Note: the PDK is modified. The flow below ran on IHP SG13G2 with a modified .lib file, in which the cells' delays, pin capacitances and power were randomly rescaled. The results are therefore not those of the original IHP SG13G2. The other PDK files (.lef, .gds, wire RC) are unchanged.

**src/rtl/vtc_pkg.sv**
```systemverilog
// Shared types and helpers for the variable-to-check LLR cell.
// Optional feature macro: VTC_SAT_EN (saturating LLR input path).
package vtc_pkg;

  typedef enum logic [1:0] {
    IDLE = 2'd0,
    LOAD = 2'd1,
    READ = 2'd2
  } state_t;

  // Ceiling log2, usable in constant expressions.
  function automatic int clog2(input int value);
    int r;
    r = 0;
    for (int v = value - 1; v > 0; v = v >> 1) r++;
    return r;
  endfunction

  // Circular address: (c + off) mod z, given both operands are already below z.
  // The sum carries one extra bit so that it cannot overflow before the compare.
  function automatic logic [31:0] mod_add(input logic [31:0] c,
                                          input logic [31:0] off,
                                          input logic [31:0] z);
    logic [32:0] s;
    s = {1'b0, c} + {1'b0, off};
    if (s >= {1'b0, z}) s = s - {1'b0, z};
    return s[31:0];
  endfunction

  // Clamp a signed value into the signed range of a dw-bit word.
  function automatic logic signed [31:0] sat_llr(input logic signed [31:0] x,
                                                 input int dw);
    logic signed [31:0] hi;
    logic signed [31:0] lo;
    hi = (32'sd1 <<< (dw - 1)) - 32'sd1;
    lo = -(32'sd1 <<< (dw - 1));
    if (x > hi) return hi;
    if (x < lo) return lo;
    return x;
  endfunction

endpackage

```
**src/rtl/vtc_rd_agen.sv**
```systemverilog
// READ-phase address generator: walks c (inner, 0..Z-1) and e (outer edge
// index) and emits (c + offset[e]) mod Z with the rate-selected offset table.
module vtc_rd_agen
  import vtc_pkg::*;
#(
  parameter int A_WID     = 8,
  parameter int Z         = 64,
  parameter int NUM_EDGES = 4,
  parameter logic [NUM_EDGES*A_WID-1:0] OFFSETS_R0 = '0,
  parameter logic [NUM_EDGES*A_WID-1:0] OFFSETS_R1 = '0
) (
  input  logic             clk,
  input  logic             reset_n,
  input  logic             start_i,
  input  logic             rate_i,
  input  logic             active_i,
  input  logic             stall_i,
  input  logic             abort_i,
  output logic             rd_en_o,
  output logic [A_WID-1:0] rd_addr_o,
  output logic [3:0]       rd_edge_o,
  output logic             rd_last_o,
  output logic             final_o
);

  logic [A_WID-1:0] c_q, c_d;
  logic [3:0]       e_q, e_d;
  logic             rate_q, rate_d;
  logic             rd_en_d, rd_last_d;
  logic [A_WID-1:0] rd_addr_d;
  logic [3:0]       rd_edge_d;

  // Offset tables padded to 16 entries so the 4-bit edge counter indexes them directly.
  logic [A_WID-1:0] off_r0 [16];
  logic [A_WID-1:0] off_r1 [16];

  genvar gi;
  for (gi = 0; gi < 16; gi++) begin : g_off
    if (gi < NUM_EDGES) begin : g_used
      assign off_r0[gi] = OFFSETS_R0[gi*A_WID +: A_WID];
      assign off_r1[gi] = OFFSETS_R1[gi*A_WID +: A_WID];
      if ((OFFSETS_R0[gi*A_WID +: A_WID] >= Z) || (OFFSETS_R1[gi*A_WID +: A_WID] >= Z)) begin : g_bad
        $fatal(1, "vtc_rd_agen: every edge offset must be below Z");
      end
    end else begin : g_unused
      assign off_r0[gi] = '0;
      assign off_r1[gi] = '0;
    end
  end

  logic [A_WID-1:0] cur_off;
  logic             issue, c_last, e_last;

  assign cur_off = rate_q ? off_r1[e_q] : off_r0[e_q];
  assign issue   = active_i & ~stall_i;
  assign c_last  = (c_q == A_WID'(Z - 1));
  assign e_last  = (e_q == 4'(NUM_EDGES - 1));
  assign final_o = issue & c_last & e_last & ~abort_i;

  // Next-state: abort clears, start latches the rate, each unstalled cycle issues one read.
  always_comb begin
    c_d       = c_q;
    e_d       = e_q;
    rate_d    = rate_q;
    rd_en_d   = 1'b0;
    rd_last_d = 1'b0;
    rd_addr_d = rd_addr_o;
    rd_edge_d = rd_edge_o;
    if (abort_i) begin
      c_d       = '0;
      e_d       = '0;
      rate_d    = 1'b0;
      rd_addr_d = '0;
      rd_edge_d = '0;
    end else if (start_i) begin
      c_d    = '0;
      e_d    = '0;
      rate_d = rate_i;
    end else if (issue) begin
      rd_en_d   = 1'b1;
      rd_addr_d = A_WID'(mod_add(32'(c_q), 32'(cur_off), 32'(Z)));
      rd_edge_d = e_q;
      rd_last_d = c_last & e_last;
      if (c_last) begin
        c_d = '0;
        e_d = e_last ? 4'd0 : e_q + 4'd1;
      end else begin
        c_d = c_q + 1'b1;
      end
    end
  end

  // Counter and output registers.
  always_ff @(posedge clk or negedge reset_n) begin
    if (!reset_n) begin
      c_q       <= '0;
      e_q       <= '0;
      rate_q    <= 1'b0;
      rd_en_o   <= 1'b0;
      rd_addr_o <= '0;
      rd_edge_o <= '0;
      rd_last_o <= 1'b0;
    end else begin
      c_q       <= c_d;
      e_q       <= e_d;
      rate_q    <= rate_d;
      rd_en_o   <= rd_en_d;
      rd_addr_o <= rd_addr_d;
      rd_edge_o <= rd_edge_d;
      rd_last_o <= rd_last_d;
    end
  end

endmodule

```
**src/rtl/vtc_cell_qc.sv**
```systemverilog
// Variable-to-check LLR cell for QC-LDPC: LOAD writes Z channel LLRs into the
// variable-node RAM, READ emits circularly shifted read addresses per edge.
// Optional feature macro: VTC_SAT_EN (llr_data is D_WID+2 bits signed and is
// saturated to the D_WID signed range before being written).
module vtc_cell_qc
  import vtc_pkg::*;
#(
  parameter int D_WID     = 8,
  parameter int A_WID     = 8,
  parameter int Z         = 64,
  parameter int NUM_EDGES = 4,
  parameter logic [NUM_EDGES*A_WID-1:0] OFFSETS_R0 = '0,
  parameter logic [NUM_EDGES*A_WID-1:0] OFFSETS_R1 = '0
) (
  input  logic             clk,
  input  logic             reset_n,
  input  logic             rate,
  input  logic             load_start,
  input  logic             read_start,
  input  logic             abort,
  input  logic             llr_valid,
  output logic             llr_ready,
`ifdef VTC_SAT_EN
  input  logic [D_WID+1:0] llr_data,
`else
  input  logic [D_WID-1:0] llr_data,
`endif
  output logic             ram_wr,
  output logic [A_WID-1:0] wr_addr,
  output logic [D_WID-1:0] ram_d,
  input  logic             rd_stall,
  output logic             rd_en,
  output logic [A_WID-1:0] rd_addr,
  output logic [3:0]       rd_edge,
  output logic             rd_last,
  output logic             busy,
  output logic             done
);

  localparam int Z_BITS = clog2(Z);

  if ((Z < 2) || (Z_BITS > A_WID)) begin : g_bad_z
    $fatal(1, "vtc_cell_qc: Z must satisfy 2 <= Z <= 2**A_WID");
  end
  if ((NUM_EDGES < 1) || (NUM_EDGES > 16)) begin : g_bad_edges
    $fatal(1, "vtc_cell_qc: NUM_EDGES must be within 1..16");
  end

  state_t           state_q, state_d;
  logic [A_WID-1:0] load_cnt_q, load_cnt_d;
  logic             ram_wr_d, done_d;
  logic [A_WID-1:0] wr_addr_d;
  logic [D_WID-1:0] ram_d_d;
  logic [D_WID-1:0] llr_word;
  logic             accept, rd_start, rd_final;

`ifdef VTC_SAT_EN
  assign llr_word = D_WID'(sat_llr(32'($signed(llr_data)), D_WID));
`else
  assign llr_word = llr_data;
`endif

  assign llr_ready = (state_q == LOAD);
  assign busy      = (state_q != IDLE);
  assign accept    = llr_valid & llr_ready;
  assign rd_start  = (state_q == IDLE) & read_start & ~load_start & ~abort;

  vtc_rd_agen #(
    .A_WID      (A_WID),
    .Z          (Z),
    .NUM_EDGES  (NUM_EDGES),
    .OFFSETS_R0 (OFFSETS_R0),
    .OFFSETS_R1 (OFFSETS_R1)
  ) u_agen (
    .clk       (clk),
    .reset_n   (reset_n),
    .start_i   (rd_start),
    .rate_i    (rate),
    .active_i  (state_q == READ),
    .stall_i   (rd_stall),
    .abort_i   (abort),
    .rd_en_o   (rd_en),
    .rd_addr_o (rd_addr),
    .rd_edge_o (rd_edge),
    .rd_last_o (rd_last),
    .final_o   (rd_final)
  );

  // FSM and load path next-state; abort overrides everything and suppresses done.
  always_comb begin
    state_d    = state_q;
    load_cnt_d = load_cnt_q;
    ram_wr_d   = 1'b0;
    wr_addr_d  = wr_addr;
    ram_d_d    = ram_d;
    done_d     = 1'b0;
    if (abort) begin
      state_d    = IDLE;
      load_cnt_d = '0;
      wr_addr_d  = '0;
      ram_d_d    = '0;
    end else begin
      // READ completion: done trails the registered rd_last by one cycle.
      done_d = rd_last;
      unique case (state_q)
        IDLE: begin
          if (load_start) begin
            state_d    = LOAD;
            load_cnt_d = '0;
          end else if (read_start) begin
            state_d = READ;
          end
        end
        LOAD: begin
          if (accept) begin
            ram_wr_d  = 1'b1;
            wr_addr_d = load_cnt_q;
            ram_d_d   = llr_word;
            if (load_cnt_q == A_WID'(Z - 1)) begin
              state_d    = IDLE;
              load_cnt_d = '0;
              done_d     = 1'b1;
            end else begin
              load_cnt_d = load_cnt_q + 1'b1;
            end
          end
        end
        READ: begin
          if (rd_final) state_d = IDLE;
        end
        default: state_d = IDLE;
      endcase
    end
  end

  // State and load-path registers.
  always_ff @(posedge clk or negedge reset_n) begin
    if (!reset_n) begin
      state_q    <= IDLE;
      load_cnt_q <= '0;
      ram_wr     <= 1'b0;
      wr_addr    <= '0;
      ram_d      <= '0;
      done       <= 1'b0;
    end else begin
      state_q    <= state_d;
      load_cnt_q <= load_cnt_d;
      ram_wr     <= ram_wr_d;
      wr_addr    <= wr_addr_d;
      ram_d      <= ram_d_d;
      done       <= done_d;
    end
  end

endmodule

```
**config.mk**
```make
export PLATFORM = ihp-sg13g2
export DESIGN_NAME = vtc_cell_qc
export DESIGN_NICKNAME = d
export VERILOG_FILES = /design/src/rtl/vtc_pkg.sv /design/src/rtl/vtc_rd_agen.sv /design/src/rtl/vtc_cell_qc.sv
export SDC_FILE = /design/constraint.sdc
export NUM_CORES = 1
export LEC_CHECK = 0
export BUFFER_PORTS_ARGS = -buffer_cell sg13g2_buf_4
export CORE_MARGIN = 20
export CORE_UTILIZATION = 59
export CTS_CLUSTER_DIAMETER = 150
export CTS_CLUSTER_SIZE = 7
export DETAILED_ROUTE_END_ITERATION = 8
export LIB_FILES = /design/modified/sg13g2_stdcell_typ_1p20V_25C.lib
export PLACE_DENSITY = 0.87
export SLEW_MARGIN = 20
export SYNTH_ARGS = -nofsm -noshare
export SYNTH_HDL_FRONTEND = slang
export SYNTH_SLANG_ARGS = --single-unit
```
**constraint.sdc**
```tcl
create_clock -name clk -period 1.5 [get_ports clk]
set_input_delay 0.225 -clock clk [delete_from_list [all_inputs] [get_ports clk]]
set_output_delay 0.225 -clock clk [all_outputs]
set_load 0.01 [all_outputs]
```
**ihp-sg13g2_excerpts/config.mk**
```make
# Some lines of ihp-sg13g2/config.mk
# The design's config.mk overrides what is set with ?=.
export DONT_USE_CELLS += \
sg13g2_lgcp_1 \
sg13g2_sighold \
sg13g2_slgcp_1 \
sg13g2_dfrbp_2
export MIN_ROUTING_LAYER    ?= Metal2
export MAX_ROUTING_LAYER    ?= Metal5
```
**ihp-sg13g2_excerpts/tech.lef**
```lef
# Some lines of ihp-sg13g2/lef/sg13g2_tech.lef
LAYER Metal2
  TYPE ROUTING ;
  DIRECTION VERTICAL ;
  PITCH 0.48 ;
  WIDTH 0.20 ;
END Metal2
LAYER Metal3
  TYPE ROUTING ;
  DIRECTION HORIZONTAL ;
  PITCH 0.42 ;
  WIDTH 0.20 ;
END Metal3
LAYER Metal4
  TYPE ROUTING ;
  DIRECTION VERTICAL ;
  PITCH 0.48 ;
  WIDTH 0.20 ;
END Metal4
LAYER Metal5
  TYPE ROUTING ;
  DIRECTION HORIZONTAL ;
  PITCH 0.42 ;
  WIDTH 0.20 ;
END Metal5
# Some lines of ihp-sg13g2/lef/sg13g2_stdcell.lef
SITE CoreSite
  CLASS CORE ;
  SIZE 0.48 BY 3.78 ;
END CoreSite
```
**ihp-sg13g2_excerpts/setRC.tcl**
```tcl
# Some lines of ihp-sg13g2/setRC.tcl
# kohm/um and pF/um, for estimates until the routed wires are extracted.
set_layer_rc -layer Metal2 -resistance 2.53519E-03 -capacitance 1.69121E-04
set_layer_rc -layer Metal3 -resistance 1.54329E-03 -capacitance 1.82832E-04
set_layer_rc -layer Metal4 -resistance 6.31424E-04 -capacitance 1.66454E-04
set_layer_rc -layer Metal5 -resistance 6.84051E-04 -capacitance 8.57431E-05
set_wire_rc -signal -resistance 2.07259E-03 -capacitance 1.73072E-04
set_wire_rc -clock -resistance 2.48603E-03 -capacitance 1.44812E-04
```
**ihp-sg13g2_excerpts/modified/cells.lib**
```liberty
/* Modified .lib (not the original IHP SG13G2 values) */
/* An excerpt, not the whole library; the values are the modified ones that the flow read. It holds,
   for a selection of cell families, the type with the most instances after synthesis. Some cells of
   the worst setup path after layout are included. Delay tables are given for some arcs of that
   path, cut to the rows and columns near its slews and loads. Of an arc's conditions, only those
   that set its delay on the path are kept. Further tables are examples, with their first few index
   points only. Everything else is left out. */
/* /design/modified/sg13g2_stdcell_typ_1p20V_25C.lib (modified) */
library (sg13g2_stdcell_typ_1p20V_25C) {
  delay_model : table_lookup;
  capacitive_load_unit (1,pf);
  leakage_power_unit : "1pW";
  time_unit : "1ns";
  voltage_unit : "1V";
  nom_voltage : 1.2;
  power_lut_template (POWER_7x7ds1) {
    variable_1 : input_transition_time;
    variable_2 : total_output_net_capacitance;
  }
  lu_table_template (TIMING_DELAY_7x7ds1) {
    variable_1 : input_net_transition;
    variable_2 : total_output_net_capacitance;
  }
  power_lut_template (passive_POWER_7x1ds1) {
    variable_1 : input_transition_time;
  }
  cell (sg13g2_a22oi_1) {
    area : 10.8486;
    cell_leakage_power : 94.4282;
    pin (Y) {
      direction : "output";
      function : "!((A1*A2)+(B1*B2))";
      timing () {
        related_pin : "A2";
        timing_sense : negative_unate;
        timing_type : combinational;
        when : "(A1 * B1)";
        cell_fall (TIMING_DELAY_7x7ds1) {
          index_1 ("0.0966, 0.174");
          index_2 ("0.001, 0.0234");
          values ( \
            "0.0432141, 0.0993762", \
            "0.0545101, 0.117339" \
          );
        }
      }
      internal_power () {
        related_pin : "B2";
        rise_power (POWER_7x7ds1) {
          index_1 ("0.0186, 0.0966, 0.174");
          index_2 ("0.001, 0.0234");
          values ( \
            "0.00197188, 0.00215808", \
            "0.00177009, 0.00198577", \
            "0.00181002, 0.00197098" \
          );
        }
      }
    }
    pin (A1) {
      direction : "input";
      capacitance : 0.00325879;
      rise_capacitance : 0.0032346;
      fall_capacitance : 0.00328298;
    }
    pin (A2) {
      direction : "input";
      capacitance : 0.00325047;
      rise_capacitance : 0.00330441;
      fall_capacitance : 0.00319655;
    }
    pin (B1) {
      direction : "input";
      capacitance : 0.00318976;
      rise_capacitance : 0.0033338;
      fall_capacitance : 0.00304573;
    }
    pin (B2) {
      direction : "input";
      capacitance : 0.00316616;
      rise_capacitance : 0.00323273;
      fall_capacitance : 0.0030996;
    }
  }
  cell (sg13g2_and3_1) {
    area : 12.7008;
    cell_leakage_power : 142.262;
    pin (X) {
      direction : "output";
      function : "(A*B*C)";
      timing () {
        related_pin : "A";
        timing_sense : positive_unate;
        timing_type : combinational;
        cell_rise (TIMING_DELAY_7x7ds1) {
          index_1 ("0.0186, 0.0966");
          index_2 ("0.001, 0.0234, 0.039");
          values ( \
            "0.0539402, 0.0993048, 0.125683", \
            "0.07302, 0.118691, 0.145241" \
          );
        }
      }
    }
    pin (A) {
      direction : "input";
      capacitance : 0.00243429;
      rise_capacitance : 0.00242746;
      fall_capacitance : 0.00244112;
    }
    pin (B) {
      direction : "input";
      capacitance : 0.00241383;
      rise_capacitance : 0.00245427;
      fall_capacitance : 0.0023734;
    }
    pin (C) {
      direction : "input";
      capacitance : 0.00242158;
      rise_capacitance : 0.00247355;
      fall_capacitance : 0.00236962;
    }
  }
  cell (sg13g2_buf_1) {
    area : 7.2576;
    cell_leakage_power : 60.6744;
    pin (X) {
      direction : "output";
      function : "A";
      timing () {
        related_pin : "A";
        timing_sense : positive_unate;
        timing_type : combinational;
        cell_rise (TIMING_DELAY_7x7ds1) {
          index_1 ("0.0966, 0.174");
          index_2 ("0.001, 0.0234, 0.039, 0.0648");
          values ( \
            "0.0564225, 0.101475, 0.131155, 0.179989", \
            "0.0705758, 0.11613, 0.145753, 0.19467" \
          );
        }
      }
    }
    pin (A) {
      direction : "input";
      capacitance : 0.00190125;
      rise_capacitance : 0.00192589;
      fall_capacitance : 0.0018766;
    }
  }
  cell (sg13g2_dfrbpq_1) {
    area : 48.9888;
    cell_leakage_power : 490.095;
    pin (Q) {
      direction : "output";
      function : "IQ";
      timing () {
        related_pin : "CLK";
        timing_sense : non_unate;
        timing_type : rising_edge;
        cell_rise (TIMING_DELAY_7x7ds1) {
          index_1 ("0.0186, 0.0966");
          index_2 ("0.0234, 0.039");
          values ( \
            "0.181676, 0.217195", \
            "0.212956, 0.24857" \
          );
        }
      }
    }
    pin (CLK) {
      direction : "input";
      capacitance : 0.0025758;
      rise_capacitance : 0.0027615;
      fall_capacitance : 0.00235916;
      internal_power () {
        rise_power (passive_POWER_7x1ds1) {
          index_1 ("0.0186, 0.0966, 0.174");
          values ( \
            "0.00872697, 0.0084218, 0.00844265" \
          );
        }
      }
    }
    pin (D) {
      direction : "input";
      capacitance : 0.00132025;
      rise_capacitance : 0.00131086;
      fall_capacitance : 0.00132964;
    }
    pin (RESET_B) {
      direction : "input";
      capacitance : 0.00473059;
      rise_capacitance : 0.00473983;
      fall_capacitance : 0.00472289;
    }
    ff (IQ,IQN) {
      clear : "RESET_B'";
      clocked_on : "CLK";
      next_state : "D";
    }
  }
  cell (sg13g2_inv_1) {
    area : 5.4432;
    cell_leakage_power : 51.0326;
    pin (Y) {
      direction : "output";
      function : "!(A)";
      timing () {
        related_pin : "A";
        timing_sense : negative_unate;
        timing_type : combinational;
        cell_rise (TIMING_DELAY_7x7ds1) {
          index_1 ("0.0186, 0.0966");
          index_2 ("0.001, 0.0234");
          values ( \
            "0.0148066, 0.0611258", \
            "0.02868, 0.0917129" \
          );
        }
      }
    }
    pin (A) {
      direction : "input";
      capacitance : 0.00223661;
      rise_capacitance : 0.00227698;
      fall_capacitance : 0.00219625;
    }
  }
  cell (sg13g2_mux2_2) {
    area : 19.9584;
    cell_leakage_power : 213.411;
    pin (X) {
      direction : "output";
      function : "(!S*A0)+(S*A1)";
      timing () {
        related_pin : "A0";
        timing_sense : positive_unate;
        timing_type : combinational;
        cell_rise (TIMING_DELAY_7x7ds1) {
          index_1 ("0.0186, 0.0966, 0.174");
          index_2 ("0.001, 0.0468, 0.078");
          values ( \
            "0.0720091, 0.13421, 0.169579", \
            "0.102151, 0.16471, 0.200021", \
            "0.124049, 0.187921, 0.223221" \
          );
        }
      }
    }
    pin (A0) {
      direction : "input";
      capacitance : 0.00227311;
      rise_capacitance : 0.00230547;
      fall_capacitance : 0.00224073;
    }
    pin (A1) {
      direction : "input";
      capacitance : 0.00235772;
      rise_capacitance : 0.0023902;
      fall_capacitance : 0.00232524;
    }
    pin (S) {
      direction : "input";
      capacitance : 0.00413459;
      rise_capacitance : 0.00417265;
      fall_capacitance : 0.00409652;
    }
  }
  cell (sg13g2_nand2_1) {
    area : 7.2576;
    cell_leakage_power : 47.1224;
    pin (Y) {
      direction : "output";
      function : "!(A*B)";
      timing () {
        related_pin : "A";
        timing_sense : negative_unate;
        timing_type : combinational;
        cell_fall (TIMING_DELAY_7x7ds1) {
          index_1 ("0.0966, 0.174");
          index_2 ("0.001, 0.0234");
          values ( \
            "0.0375812, 0.117575", \
            "0.0466986, 0.142851" \
          );
        }
      }
      internal_power () {
        related_pin : "B";
        rise_power (POWER_7x7ds1) {
          index_1 ("0.0186, 0.0966");
          index_2 ("0.001, 0.0234");
          values ( \
            "0.00216751, 0.00233145", \
            "0.001998, 0.00218019" \
          );
        }
      }
    }
    pin (A) {
      direction : "input";
      capacitance : 0.00210673;
      rise_capacitance : 0.00213718;
      fall_capacitance : 0.00207628;
    }
    pin (B) {
      direction : "input";
      capacitance : 0.00217403;
      rise_capacitance : 0.0022601;
      fall_capacitance : 0.00208795;
    }
  }
  cell (sg13g2_nor2_1) {
    area : 7.2576;
    cell_leakage_power : 55.5587;
    pin (Y) {
      direction : "output";
      function : "!(A+B)";
      timing () {
        related_pin : "B";
        timing_sense : negative_unate;
        timing_type : combinational;
        cell_rise (TIMING_DELAY_7x7ds1) {
          index_1 ("0.0186, 0.0966");
          index_2 ("0.001, 0.0234, 0.039");
          values ( \
            "0.019494, 0.0923362, 0.141887", \
            "0.0320751, 0.111753, 0.16136" \
          );
        }
      }
    }
    pin (A) {
      direction : "input";
      capacitance : 0.00237173;
      rise_capacitance : 0.0023495;
      fall_capacitance : 0.00239396;
    }
    pin (B) {
      direction : "input";
      capacitance : 0.00227687;
      rise_capacitance : 0.00233436;
      fall_capacitance : 0.00221937;
    }
  }
  cell (sg13g2_o21ai_1) {
    area : 9.072;
    cell_leakage_power : 135.505;
    pin (Y) {
      direction : "output";
      function : "!((A1+A2)*B1)";
      timing () {
        related_pin : "A1";
        timing_sense : negative_unate;
        timing_type : combinational;
        cell_rise (TIMING_DELAY_7x7ds1) {
          index_1 ("0.0186, 0.0966, 0.174");
          index_2 ("0.001, 0.0234");
          values ( \
            "0.0407733, 0.136412", \
            "0.0581625, 0.15618", \
            "0.0694692, 0.173097" \
          );
        }
      }
    }
    pin (A1) {
      direction : "input";
      capacitance : 0.0030344;
      rise_capacitance : 0.00311776;
      fall_capacitance : 0.00295103;
    }
    pin (A2) {
      direction : "input";
      capacitance : 0.00300654;
      rise_capacitance : 0.00317479;
      fall_capacitance : 0.00283829;
    }
    pin (B1) {
      direction : "input";
      capacitance : 0.00288867;
      rise_capacitance : 0.00296966;
      fall_capacitance : 0.00280768;
    }
  }
  cell (sg13g2_or3_1) {
    area : 12.7008;
    cell_leakage_power : 69.4961;
    pin (X) {
      direction : "output";
      function : "(A+B+C)";
      timing () {
        related_pin : "A";
        timing_sense : positive_unate;
        timing_type : combinational;
        cell_rise (TIMING_DELAY_7x7ds1) {
          index_1 ("0.0186, 0.0966");
          index_2 ("0.001, 0.0234, 0.039");
          values ( \
            "0.0367971, 0.0753523, 0.100267", \
            "0.0601019, 0.0988819, 0.123774" \
          );
        }
      }
    }
    pin (A) {
      direction : "input";
      capacitance : 0.00264611;
      rise_capacitance : 0.00265691;
      fall_capacitance : 0.00263533;
    }
    pin (B) {
      direction : "input";
      capacitance : 0.00257818;
      rise_capacitance : 0.00261567;
      fall_capacitance : 0.0025407;
    }
    pin (C) {
      direction : "input";
      capacitance : 0.00245114;
      rise_capacitance : 0.00254938;
      fall_capacitance : 0.00235292;
    }
  }
  cell (sg13g2_xor2_1) {
    area : 14.5152;
    cell_leakage_power : 173.728;
    pin (X) {
      direction : "output";
      function : "(A^B)";
      timing () {
        related_pin : "A";
        timing_sense : non_unate;
        timing_type : combinational;
        cell_rise (TIMING_DELAY_7x7ds1) {
          index_1 ("0.0186, 0.0966, 0.174");
          index_2 ("0.001, 0.0234");
          values ( \
            "0.0440446, 0.143", \
            "0.0655047, 0.167825", \
            "0.0786375, 0.188723" \
          );
        }
      }
    }
    pin (A) {
      direction : "input";
      capacitance : 0.00471112;
      rise_capacitance : 0.00476719;
      fall_capacitance : 0.00465504;
    }
    pin (B) {
      direction : "input";
      capacitance : 0.0042112;
      rise_capacitance : 0.00427775;
      fall_capacitance : 0.00414465;
    }
  }
}
```
(results with the modified .lib)
# == Use of the excerpt's cells after synthesis ==
# synth_cells_by_type
cell,n,area_um2
dfrbpq_1,54,2645.4
nand2_1,33,239.5
inv_1,23,125.2
nor2_1,18,130.6
a22oi_1,17,184.4
xor2_1,12,174.2
buf_1,6,43.5
o21ai_1,4,36.3
mux2_2,1,20.0
and3_1,1,12.7
or3_1,1,12.7
types not in the excerpt (19),63,702.2
total,233,4326.7

# == Worst setup path after layout, arc by arc ==
# With extracted wires. A load is pins plus wire; the timer also models wire resistance, so a delay can differ from the table's value at that load.
# layout_launch
kind,reg-to-reg
launch_clock_arrival_ns,0.1474
# layout_path_arcs
cell,arc,edge_in_out,wire_delay_in_ns,input_slew_ns,fanout,load_cap_pF,arc_delay_ns,out_arrival_ns
dfrbpq_1,CLK to Q,rise to rise,0.0000,0.0339,8,0.0335,0.2105,0.3579
nand2_1,A to Y,rise to fall,0.0006,0.1158,2,0.0060,0.0586,0.4172
inv_1,A to Y,fall to rise,0.0000,0.0429,3,0.0146,0.0504,0.4676
nand2b_1,B to Y,rise to fall,0.0001,0.0498,2,0.0071,0.0527,0.5204
nor2_1,B to Y,fall to rise,0.0001,0.0396,6,0.0281,0.1122,0.6327
buf_1,A to X,rise to rise,0.0004,0.1332,8,0.0384,0.1367,0.7698
a22oi_1,A2 to Y,rise to fall,0.0004,0.1102,1,0.0037,0.0520,0.8222
inv_1,A to Y,fall to rise,0.0000,0.0311,1,0.0054,0.0266,0.8488
# layout_path_end
t_arrival_ns,0.8489
required_time_ns,1.5524
path_slack_ns,0.7036

(results with the modified .lib)
==> tab_implementation.tex <==
\begin{tabular}{lr}
\hline
Metric & Value \\
\hline
\multicolumn{2}{l}{\textbf{Drt}} \\
\quad Post-detailed-route wirelength per cell & around 24 um \\
\quad Drt via density & 5.98 \\
\quad Starting DRC count in detailed routing & 93 \\
\quad Total length of routed wires & 7280 um \\
\quad Total DRC errors in the routed layout & 0 \\
\quad Drt pass-1 iters & 4 \\
\quad Via total after detailed routing & 1805 \\
\quad Antenna Nets Post-Route & 0 \\
\multicolumn{2}{l}{\textbf{Global routing}} \\
\quad Global-route wire length before repair & 11600 um \\
\quad Number of global-route vias before repair & 1825 \\
\quad Remaining global-route overflow & 0 \\
\quad Initial antenna violation count & 0 \\
\quad Total GRT Usage & 6.60\% \\
\quad Pin count of the biggest net entering global routing & 9 \\
\multicolumn{2}{l}{\textbf{Cells and area}} \\
\quad Number of antenna repair diodes & 0 \\
\quad Area taken by flip-flops and latches & 0.00265 sq mm \\
\quad Area overhead of the layout relative to synthesis & 20.5\% \\
\quad Number of nets in the finished design & 318 \\
\quad Area taken by multi-input logic gates & 0.00145 sq mm \\
\quad Fillers & 271 \\
\quad Proportion of layout cells with a drive suffix above 1 & 22.2\% \\
\quad Post-layout instance area & approximately 0.0052 sq mm \\
\multicolumn{2}{l}{\textbf{Synthesis}} \\
\quad Count of distinct cell types in the synthesized netlist & 30 \\
\quad Number of nets in the synthesized netlist & 249 \\
\quad Post-Syn Area & 0.00433 sq mm \\
\quad Flops \& latches, synth & 54 \\
\quad Number of synthesis warnings & 1 \\
\quad Number of standard cells after synthesis & between 200 and 250 \\
\quad Fraction of the yosys area taken by sequential cells & 61.1\% \\
\quad Average footprint of a synthesized cell & 18.6 sq um \\
\multicolumn{2}{l}{\textbf{Clock tree}} \\
\quad Clk slew on worst S/H paths & $\sim$30 ps \\
\quad TritonCTS clock tree & built \\
\quad Number of setup buffers added after CTS & 0 \\
\quad Clock network latency to the later pin of the worst-skew pair & about 150 ps \\
\quad Cell at the root of the clock tree & buf\_4 \\
\quad Number of buffers inserted by hold repair at cts & 0 \\
\quad Bufs on Longest Clock Path & 2 \\
\quad Clock buffer count from CTS & 9 \\
\quad Num Clock Sinks & 54 \\
\quad H-tree level count & 3 \\
\quad Total of cells resized after clock tree synthesis & 0 \\
\multicolumn{2}{l}{\textbf{STA}} \\
\quad Post-route clock period utilization & 53.1\% \\
\quad RSZ-0062 raised after global routing & false \\
\quad Number of max-fanout violations in the final report & 0 \\
\quad Number of hold violations in the final report & 0 \\
\quad Final critical path time including I/O delays and setup & 796 ps \\
\quad Final TNS setup & 0 ps \\
\quad Achievable Freq & 1260 MHz \\
\quad Setup-failing EPs final & 0 \\
\quad Worst rel slew slack & 94.1\% \\
\quad Setup clock skew after layout & around 3.8 ps \\
\quad Final Max Tran Viols & 0 \\
\quad Worst-Margin Slew & around 150 ps \\
\multicolumn{2}{l}{\textbf{Critical path}} \\
\quad Worst reg-to-reg setup slack & 700 ps \\
\quad Required time worst endpoint & 1550 ps \\
\quad Worst endpoint data arrival time & about 850 ps \\
\quad Slowest Stage Delay on Critical Path & 210 ps \\
\quad Worst path cell trace & nand2\_1 -> inv\_1 -> nand2b\_1 -> nor2\_1 -> buf\_1 -> a22oi\_1 -> inv\_1 \\
\quad Slowest CP cell & dfrbpq\_1 \\
\quad Most common cell type on the critical path & inv\_1 \\
\quad Critical path capture point type & register \\
\quad Worst-path fanout max & 8 \\
\quad Critical path launch point type & register \\
\quad Crit path from & state\_q[0]\$\_DFFE\_PN0P\_ \\
\quad Startpoint of the lowest-slack register-to-register path & state\_q[0]\$\_DFFE\_PN0P\_ \\
\quad Classification of the worst setup path & register to register \\
\multicolumn{2}{l}{\textbf{Floorplanning}} \\
\quad IO Count & 50 \\
\quad Area of the placeable core & 0.00678 sq mm \\
\quad DIE HEIGHT & approximately 130 um \\
\quad Number of placement rows & 21 \\
\quad Initial Util & 63.8\% \\
\quad Width of the die & 126 um \\
\quad Die ar. & $\sim$0.016 sq mm \\
\quad Number of tap instances & 0 \\
\multicolumn{2}{l}{\textbf{Placement}} \\
\quad GPL Wtd Cong & 0.513 \\
\quad Detail Placement HPWL & around 5700 um \\
\quad Number of buffers added on ports & 48 \\
\quad Placed instance area & 0.00506 sq mm \\
\multicolumn{2}{l}{\textbf{Pwr}} \\
\quad Total power consumption of the routed design & 2.27 mW \\
\quad Power density over the cells & 436 mW/mm\^{}2 \\
\quad Peak supply drop & $\sim$8.0 mV \\
\quad Leakage power & 103 nW \\
\multicolumn{2}{l}{\textbf{Hold path}} \\
\quad Worst Hold Class & primary input to register \\
\quad Worst Min Path Start & llr\_data[0] \\
\multicolumn{2}{l}{\textbf{Flow run}} \\
\quad Max cap viols & 0 \\
\multicolumn{2}{l}{\textbf{Status}} \\
\quad Result of the run & complete, no violations \\
\hline
\end{tabular}
==> area by class of cell <==
type | instances | area share, %
multi-input combinational | 147 | 27.8
timing repair buffer | 67 | 16.0
clock buffer | 11 | 3.06
sequential | 54 | 50.7
inverter | 23 | 2.40
==> where the power goes <==
| group | internal, mW | switching (mW) | total, mW |
|---|---|---|---|
| Clock | 0.275 | 0.282 | 0.558 |
| Combinational | 0.0623 | 0.0779 | 0.140 |
| Sequential | 1.56 | 0.0133 | 1.58 |
==> cells in the mapped netlist (all sizes together) <==
library cell	count	area, sq um
or2	1	10.9
a22oi	17	184
inv	23	125
nand3	8	72.6
and2	1	9.07
nor2b	3	27.2
and3	1	12.7
dfrbpq	54	2650
nor4	2	43.5
o21ai	4	36.3
nor2	19	142
nand2b	4	36.3
nor3	5	45.4
nand3b	1	12.7
or3	1	12.7
a21o	5	65.3
nand4	6	65.3
nand2	34	250
xnor2	3	43.5
a21oi	18	169
mux2	2	38.1
buf	9	105
xor2	12	174
==> registers in the layout, summed over array words and instances (netlist names) <==
register and cells:
wr_addr 8, u_agen.rd_last_o 1, u_agen.e_q 4, ram_d 8
u_agen.rd_edge_o 4, ram_wr 1, u_agen.c_q 8, u_agen.rd_addr_o 8
state_q 2, u_agen.rd_en_o 1, done 1, load_cnt_q 8
==> path summary, 6_finish.rpt <==
check | to | cells past startpoint
setup reg to reg | ram_d[4]$_DFFE_PN0P_ | 7
hold / removal | ram_d[0]$_DFFE_PN0P_ | 3
hold reg to reg | u_agen.rd_addr_o[4]$_DFFE_PN0P_ | 2
min in group asynchronous | u_agen.e_q[3]$_DFFE_PN0P_ | 1
max in group asynchronous | ram_wr$_DFF_PN0_ | 3
setup / recovery | ram_d[4]$_DFFE_PN0P_ | 7
==> worst max-delay path: cells and delay by family (launching register included) <==
kind	cells	cell delay [ps]
flops	1	210
compound gates	1	50
simple gates	3	220
buf+inv	3	220
==> cell usage in the layout (no fill, tap or decap), types with 2 or more instances in the layout <==
cell type  synthesis  routed
xor2_1            12      12
nand2_1           33      33
inv_1             23      23
nand3_1            8       8
nor4_2             2       2
a21oi_1           17      17
xnor2_1            3       3
dfrbpq_1          54      54
a21o_1             4       4
nand4_1            6       6
nor2b_1            3       3
nor3_1             5       5
buf_4              1      59
nor2_1            18      18
buf_1              6      19
nand2b_1           4       4
a22oi_1           17      17
o21ai_1            4       4
==> per-layer routing <==
| layer | GRT usage [%] | vias up | wire, um |
|---|---|---|---|
| Metal5 | 0 | - | 0 |
| Metal4 | 0 | 0 | 122 |
| Metal3 | 10.6 | 32 | 3390 |
| Metal2 | 16.5 | 812 | 3770 |
| Metal1 | - | 961 | - |
==> cell families (layout without fill, tap and decap cells) <==
family | Yosys count | in the layout | share of synthesized area, %
buffers and inverters | 32 | 101 | 5.33
muxes | 2 | 2 | 0.881
AOI/OAI and AO/OA | 44 | 44 | 10.5
xor gates and xnor gates | 15 | 15 | 5.03
DFF | 54 | 54 | 61.1
and+or+nand+nor | 86 | 86 | 17.1
==> metrics by stage <==
stage | util (%) | std cells | hold slack, ps | setup slack, ps
floorplan | - | 233 | 206 | 824
global placement | 74.6 | 291 | 207 | 711
detailed placement | 74.6 | 291 | 211 | 693
CTS | 76.9 | 302 | 192 | 697
global route | 76.9 | 302 | 186 | 632
finish | 76.9 | 302 | 195 | 704
(Power assumes the default switching activity.)
